[config.mk]
export PLATFORM = asap7
export DESIGN_NAME = cycle_ctrl
export DESIGN_NICKNAME = d
export VERILOG_FILES = /design/src/rtl/cycle_ctrl.sv
export SDC_FILE = /design/constraint.sdc
export NUM_CORES = 1
export LEC_CHECK = 0
export BUFFER_PORTS_ARGS = -buffer_cell BUFx2_ASAP7_75t_R
export CAP_MARGIN = 20
export CORE_MARGIN = 2.5
export CORE_UTILIZATION = 52
export CORNER = WC
export DETAILED_ROUTE_END_ITERATION = 10
export PLACE_DENSITY = 0.92
export REMOVE_ABC_BUFFERS = 1
export SYNTH_ARGS = -nofsm -noshare
export SYNTH_HDL_FRONTEND = slang
export SYNTH_SLANG_ARGS = --single-unit
[constraint.sdc]
# times in ps, capacitances in fF
create_clock -name CLK -period 500 [get_ports CLK]
set_clock_uncertainty 10 [all_clocks]
set_input_delay 25 -clock CLK [delete_from_list [all_inputs] [get_ports CLK]]
set_output_delay 25 -clock CLK [all_outputs]
set_load 2 [all_outputs]
[src/rtl/cycle_ctrl.sv]
// cycle_ctrl: instruction sequencer for a small CPU.
// Phases are IDLE -> FETCH -> EXEC1 [-> EXEC2] -> FETCH or IDLE.
// RUN or STEP leaves IDLE. STOP, STP or step mode return the block to IDLE
// at the next instruction boundary. RETIRED counts completed instructions.
// The RETIRED_RST parameter sets the counter's reset value. It defaults to
// zero. A nonzero value is a bring-up aid for reaching the wrap point quickly.
module cycle_ctrl #(
  parameter logic [15:0] RETIRED_RST = 16'h0000
) (
  input  logic        CLK,
  input  logic        RST,
  input  logic        RUN,
  input  logic        STEP,
  input  logic        STOP,
  input  logic        E2,
  input  logic        STP,
  input  logic [15:0] INSTR_IN,
  output logic        FETCH,
  output logic        EXEC1,
  output logic        EXEC2,
  output logic        HALTED,
  output logic [15:0] IR,
  output logic [15:0] RETIRED
);

  typedef enum logic [1:0] {IDLE, S_FETCH, S_EXEC1, S_EXEC2} state_t;

  state_t      state_q, state_d;
  logic        step_q, step_d;
  logic        stop_pend_q, stop_pend_d;
  logic [15:0] ir_q, ir_d;
  logic [15:0] retired_q, retired_d;
  logic        fetch_q, exec1_q, exec2_q, halted_q;
  logic        retire;
  logic        boundary_idle;

  // State register. The phase strobes are registered decodes of the next
  // state, so they line up exactly with state_q.
  always_ff @(posedge CLK or posedge RST) begin
    if (RST) begin
      state_q     <= IDLE;
      step_q      <= 1'b0;
      stop_pend_q <= 1'b0;
      ir_q        <= 16'h0000;
      retired_q   <= RETIRED_RST;
      fetch_q     <= 1'b0;
      exec1_q     <= 1'b0;
      exec2_q     <= 1'b0;
      halted_q    <= 1'b1;
    end else begin
      state_q     <= state_d;
      step_q      <= step_d;
      stop_pend_q <= stop_pend_d;
      ir_q        <= ir_d;
      retired_q   <= retired_d;
      fetch_q     <= (state_d == S_FETCH);
      exec1_q     <= (state_d == S_EXEC1);
      exec2_q     <= (state_d == S_EXEC2);
      halted_q    <= (state_d == IDLE);
    end
  end

  // Next-state logic: phase sequencing, IR load, stop latch and retire count.
  always_comb begin
    state_d   = state_q;
    step_d    = step_q;
    ir_d      = ir_q;
    retire    = 1'b0;
    // A STOP that arrives in the boundary cycle itself still counts.
    boundary_idle = stop_pend_q | STOP | step_q;
    unique case (state_q)
      IDLE: begin
        if (RUN) begin
          state_d = S_FETCH;
          step_d  = 1'b0;
        end else if (STEP) begin
          state_d = S_FETCH;
          step_d  = 1'b1;
        end
      end
      S_FETCH: begin
        state_d = S_EXEC1;
        ir_d    = INSTR_IN;
      end
      S_EXEC1: begin
        if (STP) begin
          state_d = IDLE;
          retire  = 1'b1;
        end else if (E2) begin
          state_d = S_EXEC2;
        end else begin
          state_d = boundary_idle ? IDLE : S_FETCH;
          retire  = 1'b1;
        end
      end
      S_EXEC2: begin
        state_d = boundary_idle ? IDLE : S_FETCH;
        retire  = 1'b1;
      end
      default: state_d = IDLE;
    endcase
    // The stop latch clears on entry to IDLE. STOP received while IDLE is dropped.
    if (state_d == IDLE)
      stop_pend_d = 1'b0;
    else if (state_q != IDLE && STOP)
      stop_pend_d = 1'b1;
    else
      stop_pend_d = stop_pend_q;
    retired_d = retired_q + {15'd0, retire};
  end

  // Output drive.
  always_comb begin
    FETCH   = fetch_q;
    EXEC1   = exec1_q;
    EXEC2   = exec2_q;
    HALTED  = halted_q;
    IR      = ir_q;
    RETIRED = retired_q;
  end

endmodule

# After elaboration in Yosys (flattened, before gate mapping)
# Cells that the tools add are included.
# W data, S select, Z words.
[totals]
wordCells = 38
regBits = 40
inputBits = 23
[op_classes]
n_eq_ne = 6
n_reduce_logical = 7
add_sub_neg = 1
n_bitwise = 2
mux = 13
[op_table]
columns = ["operator", "n"]
rows = [
  ["$add A16 B1 Y16", 1],
  ["$eq A2 B2 Y1 const B", 4],
  ["$mux W2", 4],
  ["$pmux W2 S4", 1],
  ["$mux W1", 7],
  ["$reduce_bool A2 Y1", 3],
  ["$eq A2 B1 Y1 const B", 2],
  ["$logic_not A2 Y1", 2],
  ["$or A1 B1 Y1", 2],
  ["$pmux W1 S2", 1],
  ["$reduce_and A2 Y1", 1],
  ["$logic_and A1 B1 Y1", 1],
]

# Logic depth before layout (Yosys ltp)
# Gate-level depths: netlist of run 1.
[logic_depth]
ltp_word = 8
depth_mapped = 6
mapped_depth_nobuf = 5

# Least setup slack after synthesis of run 1
# Ideal clock, no wire load.
[synth_path]
kind = "flip-flop to flip-flop"
start = "reg state_q[1]"
end = "reg retired_q[15], in the netlist RETIRED[15]"
slack_ps = 76.8
setup_ps = 34.3
stages_incl_launch_ff = 6
arrival_ps = 378.9
synth_period_minus_slack_ps = 423.2
cell_sequence = "DFFASRHQNx1 > OR3x1 > AO21x2 > OR3x2 > OR3x1 > XNOR2x2"
[synth_via]
elab_chain_cells = 3
word_cells_on_any_way = 4
cone_classes = "add/sub (1); eq/ne (2); mux (1)"
[synth_lines]
columns = ["element", "line_no", "rtl"]
rows = [
  ["from (decl)", "28", "state_t state_q, state_d;"],
  ["from (signal assigned)", "51", "state_q <= state_d;"],
  ["$eq A2 B2 Y1", "71", "unique case (state_q)"],
  ["$pmux W1 S2 *", "71", ""],
  ["$add A16 B1 Y16 *", "109", "retired_d = retired_q + {15'd0, retire};"],
  ["via retired_d[15]", "32", "logic [15:0] retired_q, retired_d;"],
  ["to (signal assigned)", "55", "retired_q <= retired_d;"],
  ["to (decl)", "32", ""],
]
# Mark *: on every way through the listed nets, which the timed path passes. The rest lies on a longest branch.
# A chain may end at the register's enable or synchronous reset.

# Worst setup path after layout of run 1
[layout_path]
start = "reg retired_q[1], in the netlist RETIRED[1]"
end = "reg retired_q[15], in the netlist RETIRED[15]"
[layout_via]
elab_chain_cells = 1
[layout_lines]
columns = ["element", "line_no"]
rows = [
  ["$add A16 B1 Y16", "109"],
  ["via retired_d[15]", "32"],
]
# The timed path passes the listed nets, and every way through them passes these cells.

==> flow_summary.ini, run 1 <==
[global_routing]
grt_use_m2 = 0.0852
grt_max_degree = 25
grt_overflow_total = 0
grt_usage = 0.0483
busiest_layer = M3
m3_usage = 0.0962
grtUsagem4 = 0.0247
grt_pass1_vias = 1825
grt_pass1_wl_um = 906

[critical_path]
cp-start-kind = flip-flop
path_class = reg -> reg
cp-end-kind = flip-flop
crit_fanout = 7
r2r-end = RETIRED[15]
cp.arrival_ps = 467
r2r_cells = 5
r2r_start = RETIRED[1]
required_ps = 543
crit_start = RETIRED[1]
ff2ff_setup_slack_ps = 75

[sta]
tns_ps = 0
setup_viol = 0
setup_slack_ps = 75.4
finalMaxSlewViolations = 0
rsz0062_at_grt = no
fmax_mhz = 2350
worst_slew_pin_slew_ps = 152
hold_violations = 0
fin_crit_sh = 0.849
finalCriticalPeriod_ps = 425
maxSlewHeadroom = 0.524
hold-worst-slack_ps = 9.49

[clock_tree]
path_clk_slew_ps = 55
worstSkewPairLatency_ps = 79
hold_buffers = 26
numCtsBuffers = 5
htreeDepth = 2
root_buffer = BUFx2
cts_resized = 0
clk_path_buf_depth = 2
cts_setup_buffers = 0
clkSinkCount = 40
cts_tree = built

[die]
core_um2 = 47.7
pin_count = 59
fp.dieW_um = 12.1
start_util = 0.551
rows = 25
dieArea_um2 = 147
dieHeight_um = 12.1

[route]
vias_per_cell = 5.41
drc = 0
routed-via-count = 1904
wl_um = 575
dr.pass1.iters = 4
drt-initial-drc-count = 54
drtAntennaViolNets = 0
wl_per_cell_um = 1.63

[logic_synthesis]
ys_ff_latch = 40
seq_area_frac_synth = 0.576
synth_cell_types = 26
syn-cell-area_um2 = 26.3
synthCells = 172
yosysWarnings = 1
postSynthAreaPerCell_um2 = 0.153

[placed_design]
port_buffers = 58
place.gp.congestion = 0.503
dp.final_hpwl_um = 451
pre_cts_ws_ps = 87.9

[power]
p_leak_nw = 332
power.density_nw_per_um2 = 9770
ir_drop_mv = 2.20

[layout]
area.sequential_um2 = 15.2
area_delta_synth_final_pct = 37.7
antennaDiodeCount = 0
drive_gt1_frac = 0.454
nNetsFinal = 324
multi_input_area_um2 = 8.84
post-route-util = 0.759
fill_cells = 237

[worst_hold_path]
min_path_type = in -> reg
holdPathEnd = EXEC2
min_path_cells = 4
worstHoldStart = E2

[status]
status = complete, no violations

[job]
cap_violations = 0
## worst max-delay path: stages, from the launching register on
cell	delay, ps
DFFASRHQNx1	117
OR3x1	53
AO21x2	52
OR3x2	70
OR3x1	52
XNOR2x2	44
## kinds of logic after synthesis
group | Yosys count | synth area share
buffers and inverters | 48 | 0.0864
and+or+nand+nor | 46 | 0.160
DFF | 40 | 0.576
AOI/OAI and AO/OA | 24 | 0.0958
xor gates and xnor gates | 13 | 0.0803
other | 1 | 0.00166
## state kept, by name, summed over array words and instances (netlist names)
register and flops:
FETCH 1, IR 16, HALTED 1, stop_pend_q 1
EXEC1 1, step_q 1, state_q 2, RETIRED 16
EXEC2 1
## synthesized netlist by cell type
library cell | number | share of area
AND2x2 | 5 | 0.017
AND3x1 | 2 | 0.0066
AND5x1 | 1 | 0.0044
AO21x1 | 1 | 0.0033
AO21x2 | 1 | 0.0039
AO32x1 | 1 | 0.0044
AOI21x1 | 1 | 0.0044
BUFx2 | 4 | 0.011
BUFx3 | 1 | 0.0033
DFFASRHQNx1 | 40 | 0.58
INVx1 | 42 | 0.070
INVx2 | 1 | 0.0022
NAND2x1 | 3 | 0.010
NOR2x1 | 4 | 0.013
OA211x2 | 1 | 0.0044
OA21x2 | 16 | 0.062
OAI21x1 | 3 | 0.013
OR2x2 | 1 | 0.0033
OR2x4 | 2 | 0.0089
OR3x1 | 23 | 0.076
OR3x2 | 1 | 0.0039
OR4x1 | 3 | 0.012
OR4x2 | 1 | 0.0044
TIEHIx1 | 1 | 0.0017
XNOR2x1 | 2 | 0.013
XNOR2x2 | 11 | 0.067
## report_power, final
group	total [mW]	switching (mW)	leakage [nW]	internal, mW
Clock	0.0398	0.0231	11.0	0.0168
Combinational	0.174	0.0870	218	0.0869
Sequential	0.140	0.0179	103	0.122
Total	0.354	0.128	332	0.226
## stage by stage
stage,cell area (µm²),cells,power (mW)
finish,36.2,352,0.354
global route,36.2,352,0.369
CTS,36.2,352,0.357
detailed placement,33.6,318,0.314
floorplan,27.6,206,0.263
global placement,33.6,318,0.313
## final cells by class
type	count	area share
Clock buffer	7	0.0177
Clock inverter	1	0.00201
Inverter	43	0.0527
Multi-Input combinational cell	83	0.244
Sequential cell	40	0.418
Tap cell	50	0.0402
Tie cell	40	0.0483
Timing Repair Buffer	88	0.177
## cells in the final DEF, fill, tap and decap left out, drive strengths merged
| cell type | instances |
|---|---|
| OR3 | 24 |
| AND5 | 1 |
| OR2 | 3 |
| OA211 | 1 |
| OA21 | 16 |
| NOR2 | 4 |
| AND2 | 5 |
| INV | 44 |
| AND3 | 2 |
| OR4 | 4 |
| BUF | 95 |
| TIEHI | 40 |
| AO21 | 2 |
| AO32 | 1 |
| OAI21 | 3 |
| DFFASRHQN | 40 |
| NAND2 | 3 |
| XNOR2 | 13 |
| AOI21 | 1 |
## routing by layer
layer,part of all wire,vias up,wire length [µm]
M5,0.092,0,53
M2,0.31,990,181
M6,0,0,0
M4,0.12,38,69
M7,0,-,0
M3,0.47,131,270
M1,-,745,-
## how the worst max path moves through the flow
stage	to	slack, ps	cells past startpoint
2_1_floorplan	RETIRED[15]	17	5
4_1_cts	RETIRED[15]	78	5
5_1_grt	RETIRED[15]	67	5
3_5_place_dp	RETIRED[15]	88	5
6_report	RETIRED[15]	75	5
3_3_place_gp	RETIRED[15]	93	5
Note: power is estimated with default switching activity, not from simulation.
==> run 2, diff against run 1 <==
--- a/config.mk
+++ b/config.mk
@@ -5,13 +5,14 @@
 export SDC_FILE = /design/constraint.sdc
 export NUM_CORES = 1
 export LEC_CHECK = 0
+export ABC_AREA = 1
 export BUFFER_PORTS_ARGS = -buffer_cell BUFx2_ASAP7_75t_R
 export CAP_MARGIN = 20
 export CORE_MARGIN = 2.5
-export CORE_UTILIZATION = 52
+export CORE_UTILIZATION = 53
 export CORNER = WC
 export DETAILED_ROUTE_END_ITERATION = 10
-export PLACE_DENSITY = 0.92
+export PLACE_DENSITY = 0.93
 export REMOVE_ABC_BUFFERS = 1
 export SYNTH_ARGS = -nofsm -noshare
 export SYNTH_HDL_FRONTEND = slang
==> constraint.sdc (replaced) <==
# times in ps, capacitances in fF
create_clock -name CLK -period 410 [get_ports CLK]
set_clock_uncertainty 10 [all_clocks]
set_input_delay 20.5 -clock CLK [delete_from_list [all_inputs] [get_ports CLK]]
set_output_delay 20.5 -clock CLK [all_outputs]
set_load 2 [all_outputs]
==> run 2 against run 1 <==
Effect of this change:
- final area increased by 11%
- clock-buffer cell count is the same
- wire length grew 7.0%
- critical path depth up 1
- die area rose by 4.5%
- flip-flop and latch count unchanged
- total power grew 15%
==> flow_summary.ini, run 2 <==
[clock_tree]
worstSkewPairLatency_ps = 77
cts_tree = built
clkSinkCount = 40
htreeDepth = 2
root_buffer = BUFx2
path_clk_slew_ps = 53
clk_path_buf_depth = 2
numCtsBuffers = 5

[placed_design]
dp.final_hpwl_um = 472
place.gp.congestion = 0.518
port_buffers = 58

[sta]
setup_viol = 0
hold_violations = 0
finalCriticalPeriod_ps = 382
fmax_mhz = 2620
worst_slew_pin_slew_ps = 129
rsz0062_at_grt = no
fin_crit_sh = 0.933
maxSlewHeadroom = 0.595
finalMaxSlewViolations = 0

[layout]
area_delta_synth_final_pct = 39.8
final_common_cell = BUFx2
post-route-util = 0.783
nNetsFinal = 359
layout_common_cells = BUFx2 (110), INVx1 (42), DFFASRHQNx1 (40), TIEHIx1 (40), NOR2x1 (28)
antennaDiodeCount = 0
drive_gt1_frac = 0.421

[global_routing]
grt_overflow_total = 0
grt_usage = 0.0500
grt_max_degree = 35
grt_pass1_vias = 2015
grt_pass1_wl_um = 962

[job]
cap_violations = 0

[logic_synthesis]
seq_area_frac_synth = 0.525
yosys.area.top_type_share = 0.525
yosys-top-cells-count = INVx1 (44), DFFASRHQNx1 (40), NOR2x1 (28)
postSynthAreaPerCell_um2 = 0.155
yosys_most_used_dff = DFFASRHQNx1
synth_area_leaders = DFFASRHQNx1 (52%), NOR2x1 (8.5%), INVx1 (6.7%)
synth_cell_types = 24
ys_ff_latch = 40
yosysMostFrequentCell = INVx1
ys_async_sr_fraction = 1.00
yosysWarnings = 1
synth_top_area_cell = DFFASRHQNx1
synthCells = 186
syn-cell-area_um2 = 28.9

[die]
start_util = 0.560
dieArea_um2 = 153
rows = 26
pin_count = 59
core_um2 = 51.6
fp.dieW_um = 12.4
dieHeight_um = 12.4

[critical_path]
path_buf_inv = 2
crit_chain = INVx2, OAI21x1, NOR3x2, BUFx2, AO21x1, AND2x2
max_stage_delay_ps = 120
cp-end-kind = flip-flop
path_delay_family = flip-flops
required_ps = 451
crit_fanout = 5
crit_slowest_cell = DFFASRHQNx1
cp-start-kind = flip-flop
path_class = reg -> reg
cp.arrival_ps = 423

[route]
dr.pass1.iters = 3
drtAntennaViolNets = 0
wl_per_cell_um = 1.58
drc = 0
routed-via-count = 1982
wl_um = 615
vias_per_cell = 5.10
drt-initial-drc-count = 57

[power]
p_total_mw = 0.409
power.density_nw_per_um2 = 10100
ir_drop_mv = 2.59
p_leak_nw = 374

[worst_hold_path]
min_path_type = in -> async

[status]
status = complete, no violations
run 2: cells by family (layout without fill, tap and decap cells):
| group | count (synthesis) | after routing | synth area share |
|---|---|---|---|
| other cells | 1 | 40 | 0.00151 |
| buf+inv | 49 | 161 | 0.0858 |
| compound gates | 25 | 25 | 0.0823 |
| simple gates | 59 | 59 | 0.236 |
| flops | 40 | 40 | 0.525 |
| xor+xnor | 12 | 12 | 0.0697 |
run 2: final cells by class:
cell class	instances	area, µm²
clock inverter	1	0.0729
fill	247	11.2
multi-input combinational	96	11.2
sequential	40	15.2
clock buffer	7	0.714
inverter	45	2.01
tie	40	1.75
tap	52	1.52
timing repair buffer	108	7.95
run 2: power breakdown:
| group | total, mW | internal, mW | switching, mW |
|---|---|---|---|
| Combinational | 0.195 | 0.0916 | 0.103 |
| Clock | 0.0508 | 0.0234 | 0.0274 |
| Sequential | 0.162 | 0.135 | 0.0270 |
run 2: routing by layer:
layer	vias up	track usage	wire [µm]
M1	795	-	-
M2	1054	0.0947	210
M3	105	0.103	297
M4	28	0.0299	73
M5	0	0.0168	34
M6	0	0	0
M7	-	0	0
run 2: what timing repair did:
| item | 4_1_cts | 5_1_grt |
|---|---|---|
| endpoints found under the hold margin | 37 | 1 |
| endpoints found under the setup margin | 1 | 1 |
| setup buffers | 1 | 0 |
| resized for setup | 0 | 1 |
| hold buffers | 43 | 1 |
run 2: per-stage QoR:
| step | setup WS [ps] | instance area (µm²) | hold slack [ps] | instances | setup TNS [ps] |
|---|---|---|---|---|---|
| 6_report | 27.6 | 40.4 | 4.51 | 389 | 0 |
| 5_1_grt | 12.2 | 40.4 | 1.48 | 389 | 0 |
| 4_1_cts | 8.47 | 40.3 | 0.487 | 388 | 0 |
| 3_5_place_dp | 3.73 | 36.3 | 47.3 | 336 | 0 |
| 3_3_place_gp | 14.6 | 36.3 | 46.7 | 336 | 0 |
| 2_1_floorplan | -30.4 | 30.1 | 21.1 | 221 | -286 |
run 2: worst reg2reg max path, stage by stage, from the launching register on:
cell and delay, ps:
DFFASRHQNx1 120, INVx2 35, OAI21x1 35, NOR3x2 33
BUFx2 60, AO21x1 35, AND2x2 29
run 2: final timing paths:
| path | start | end | slack, ps | cells after the start |
|---|---|---|---|---|
| min in group CLK | INSTR_IN[4] | IR[4] | 8 | 4 |
| max in group asynchronous | RST | IR[2] | 248 | 5 |
| worst max-delay path | state_q[1] | RETIRED[9] | 28 | 6 |
| worst min register to register | RETIRED[15] | RETIRED[15] | 78 | 1 |
| worst min-delay path | RST | step_q | 5 | 4 |
| worst max register to register | state_q[1] | RETIRED[9] | 28 | 6 |
==> run 3, diff against run 2 <==
--- a/config.mk
+++ b/config.mk
@@ -9,10 +9,11 @@
 export BUFFER_PORTS_ARGS = -buffer_cell BUFx2_ASAP7_75t_R
 export CAP_MARGIN = 20
 export CORE_MARGIN = 2.5
-export CORE_UTILIZATION = 53
+export CORE_UTILIZATION = 55
 export CORNER = WC
+export CTS_BUF_LIST = BUFx4_ASAP7_75t_R BUFx8_ASAP7_75t_R
 export DETAILED_ROUTE_END_ITERATION = 10
-export PLACE_DENSITY = 0.93
+export PLACE_DENSITY = 0.95
 export REMOVE_ABC_BUFFERS = 1
 export SYNTH_ARGS = -nofsm -noshare
 export SYNTH_HDL_FRONTEND = slang
==> run 3 against run 2 <==
Effect of this change:
- die area is 2.2% lower
- fmax down 0.18%
- clock power decreased by 0.8%
- flip-flop and latch count did not move
- critical path type unchanged
- cell count fell by 0.77%
==> flow_summary.ini, run 3 (synthesized netlist as in run 2, its figures left out) <==
[route]
vias_per_cell = 5.44
wl_um = 652
drtAntennaViolNets = 0
drc = 0
drt-initial-drc-count = 60
wl_per_cell_um = 1.69
dr.pass1.iters = 2
routed-via-count = 2098

[critical_path]
path_delay_family = flip-flops
crit_chain = INVx1, OAI21x1, NOR3x2, BUFx6f, NAND3x2, XOR2x1
cp-start-kind = flip-flop
path_class = reg -> reg
cp-end-kind = flip-flop
path_buf_inv = 2
crit_fanout = 8
required_ps = 449
max_stage_delay_ps = 109
cp.arrival_ps = 422
crit_slowest_cell = DFFASRHQNx1

[placed_design]
pre_cts_ws_ps = 25.9
place.gp.congestion = 0.523
numPlacedInstances = 337
dp.final_hpwl_um = 464
port_buffers = 58

[power]
p_comb_frac = 0.480
p_total_mw = 0.410
switchingPower_mw = 0.160
internal_power_mw = 0.249
p_sw_frac = 0.391
power.density_nw_per_um2 = 10200
pwr-share-seq = 0.398
clkPwrFrac = 0.123
p_leak_nw = 373
ir_drop_mv = 2.69

[layout]
final_cell_count_no_fill = 386
drive_gt1_frac = 0.413
area_delta_synth_final_pct = 39.0
final_common_cell = BUFx2
layout_common_cells = BUFx2 (102), INVx1 (43), DFFASRHQNx1 (40), TIEHIx1 (40), NOR2x1 (28)
nNetsFinal = 356
antennaDiodeCount = 0

[global_routing]
grt_pass1_wl_mm = 1.02
grt_overflow_total = 0
grt_max_degree = 35
grt_usage = 0.0531
grt_pass1_vias = 2001

[clock_tree]
htreeDepth = 2
clk_path_buf_depth = 2
root_buffer = BUFx4
worstSkewPairLatency_ps = 79
path_clk_slew_ps = 34
cts_tree = built
numCtsBuffers = 5
cts_resized = 0
clkSinkCount = 40

[job]
cap_violations = 0

[sta]
finalCriticalPeriod_ps = 383
fmax_mhz = 2610
maxSlewHeadroom = 0.502
hold-worst-slack_ps = 6.68
setup_slack_ps = 26.9
hold_violations = 0
rsz0062_at_grt = no
finalMaxSlewViolations = 0
setup_viol = 0
fin_crit_sh = 0.934
worst_slew_pin_slew_ps = 159

[worst_hold_path]
min_path_type = in -> reg

[die]
fp.dieW_um = 12.2
rows = 26
pin_count = 59
core_um2 = 50.4
start_util = 0.573
dieArea_um2 = 150
dieHeight_um = 12.2

[status]
status = complete, no violations
-- run 3: changes by cell type in the layout (fill, tap and decap cells not counted) --
cell | previous run | this run
BUFx2 | 110 | 102
BUFx3 | 2 | 1
BUFx4 | 0 | 6
BUFx6f | 0 | 1
BUFx8 | 2 | 0
INVx1 | 42 | 43
-- run 3: what timing repair did --
action | in CTS | in global routing
endpoints found under the hold margin | 41 | 0
hold buffers | 41 | 0
setup buffers | 0 | 0
-- run 3: layout make-up --
| cell class | instances | area, µm² |
|---|---|---|
| clock buffers | 6 | 0.612 |
| clock inverters | 2 | 0.131 |
| fillers | 232 | 10.3 |
| inverters | 45 | 2.00 |
| multi-input cells | 96 | 11.2 |
| flip-flops and latches | 40 | 15.2 |
| well taps | 52 | 1.52 |
| tie cells | 40 | 1.75 |
| repair buffers | 105 | 7.79 |
-- run 3: through the flow --
| stage | area (µm²) | util | setup TNS [ps] |
|---|---|---|---|
| final | 40.2 | 0.796 | 0 |
| after global routing | 40.2 | 0.796 | 0 |
| after CTS | 40.2 | 0.796 | 0 |
| after detailed placement | 36.4 | 0.722 | 0 |
| after global placement | 36.4 | 0.722 | 0 |
| after floorplan | 30.1 | - | -286 |
-- run 3: power by group through the flow --
| stage | registers, mW | clock network [mW] | logic [mW] |
|---|---|---|---|
| 6_report | 0.163 | 0.0504 | 0.197 |
| 5_1_grt | 0.165 | 0.0536 | 0.208 |
| 4_1_cts | 0.162 | 0.0511 | 0.196 |
| 3_5_place_dp | 0.164 | 0 | 0.187 |
| 3_3_place_gp | 0.163 | 0 | 0.185 |
| 2_1_floorplan | 0.163 | 0 | 0.133 |
-- run 3: per-layer routing --
metal / up-vias / GRT usage / wire (µm)
M7: - / 0 / 0
M1: 790 / - / -
M5: 0 / 0.0179 / 30
M3: 151 / 0.104 / 312
M6: 0 / 0 / 0
M2: 1129 / 0.107 / 225
M4: 28 / 0.0306 / 83
-- run 3: tightest hold or removal path, stage by stage --
cell	delay [ps]
BUFx2	23
BUFx2	26
INVx1	13
OA21x2	30
AOI21x1	11
-- run 3: worst paths after layout --
kind                                    end  slack (ps)  cells past startpoint         from
worst max-delay path            RETIRED[11]          27                      6   state_q[1]
worst min-delay path            stop_pend_q           7                      5         STOP
worst max register to register  RETIRED[11]          27                      6   state_q[1]
worst min register to register  RETIRED[15]          79                      1  RETIRED[15]
max in group asynchronous            IR[10]         243                      5          RST
min in group asynchronous       RETIRED[13]          18                      4          RST
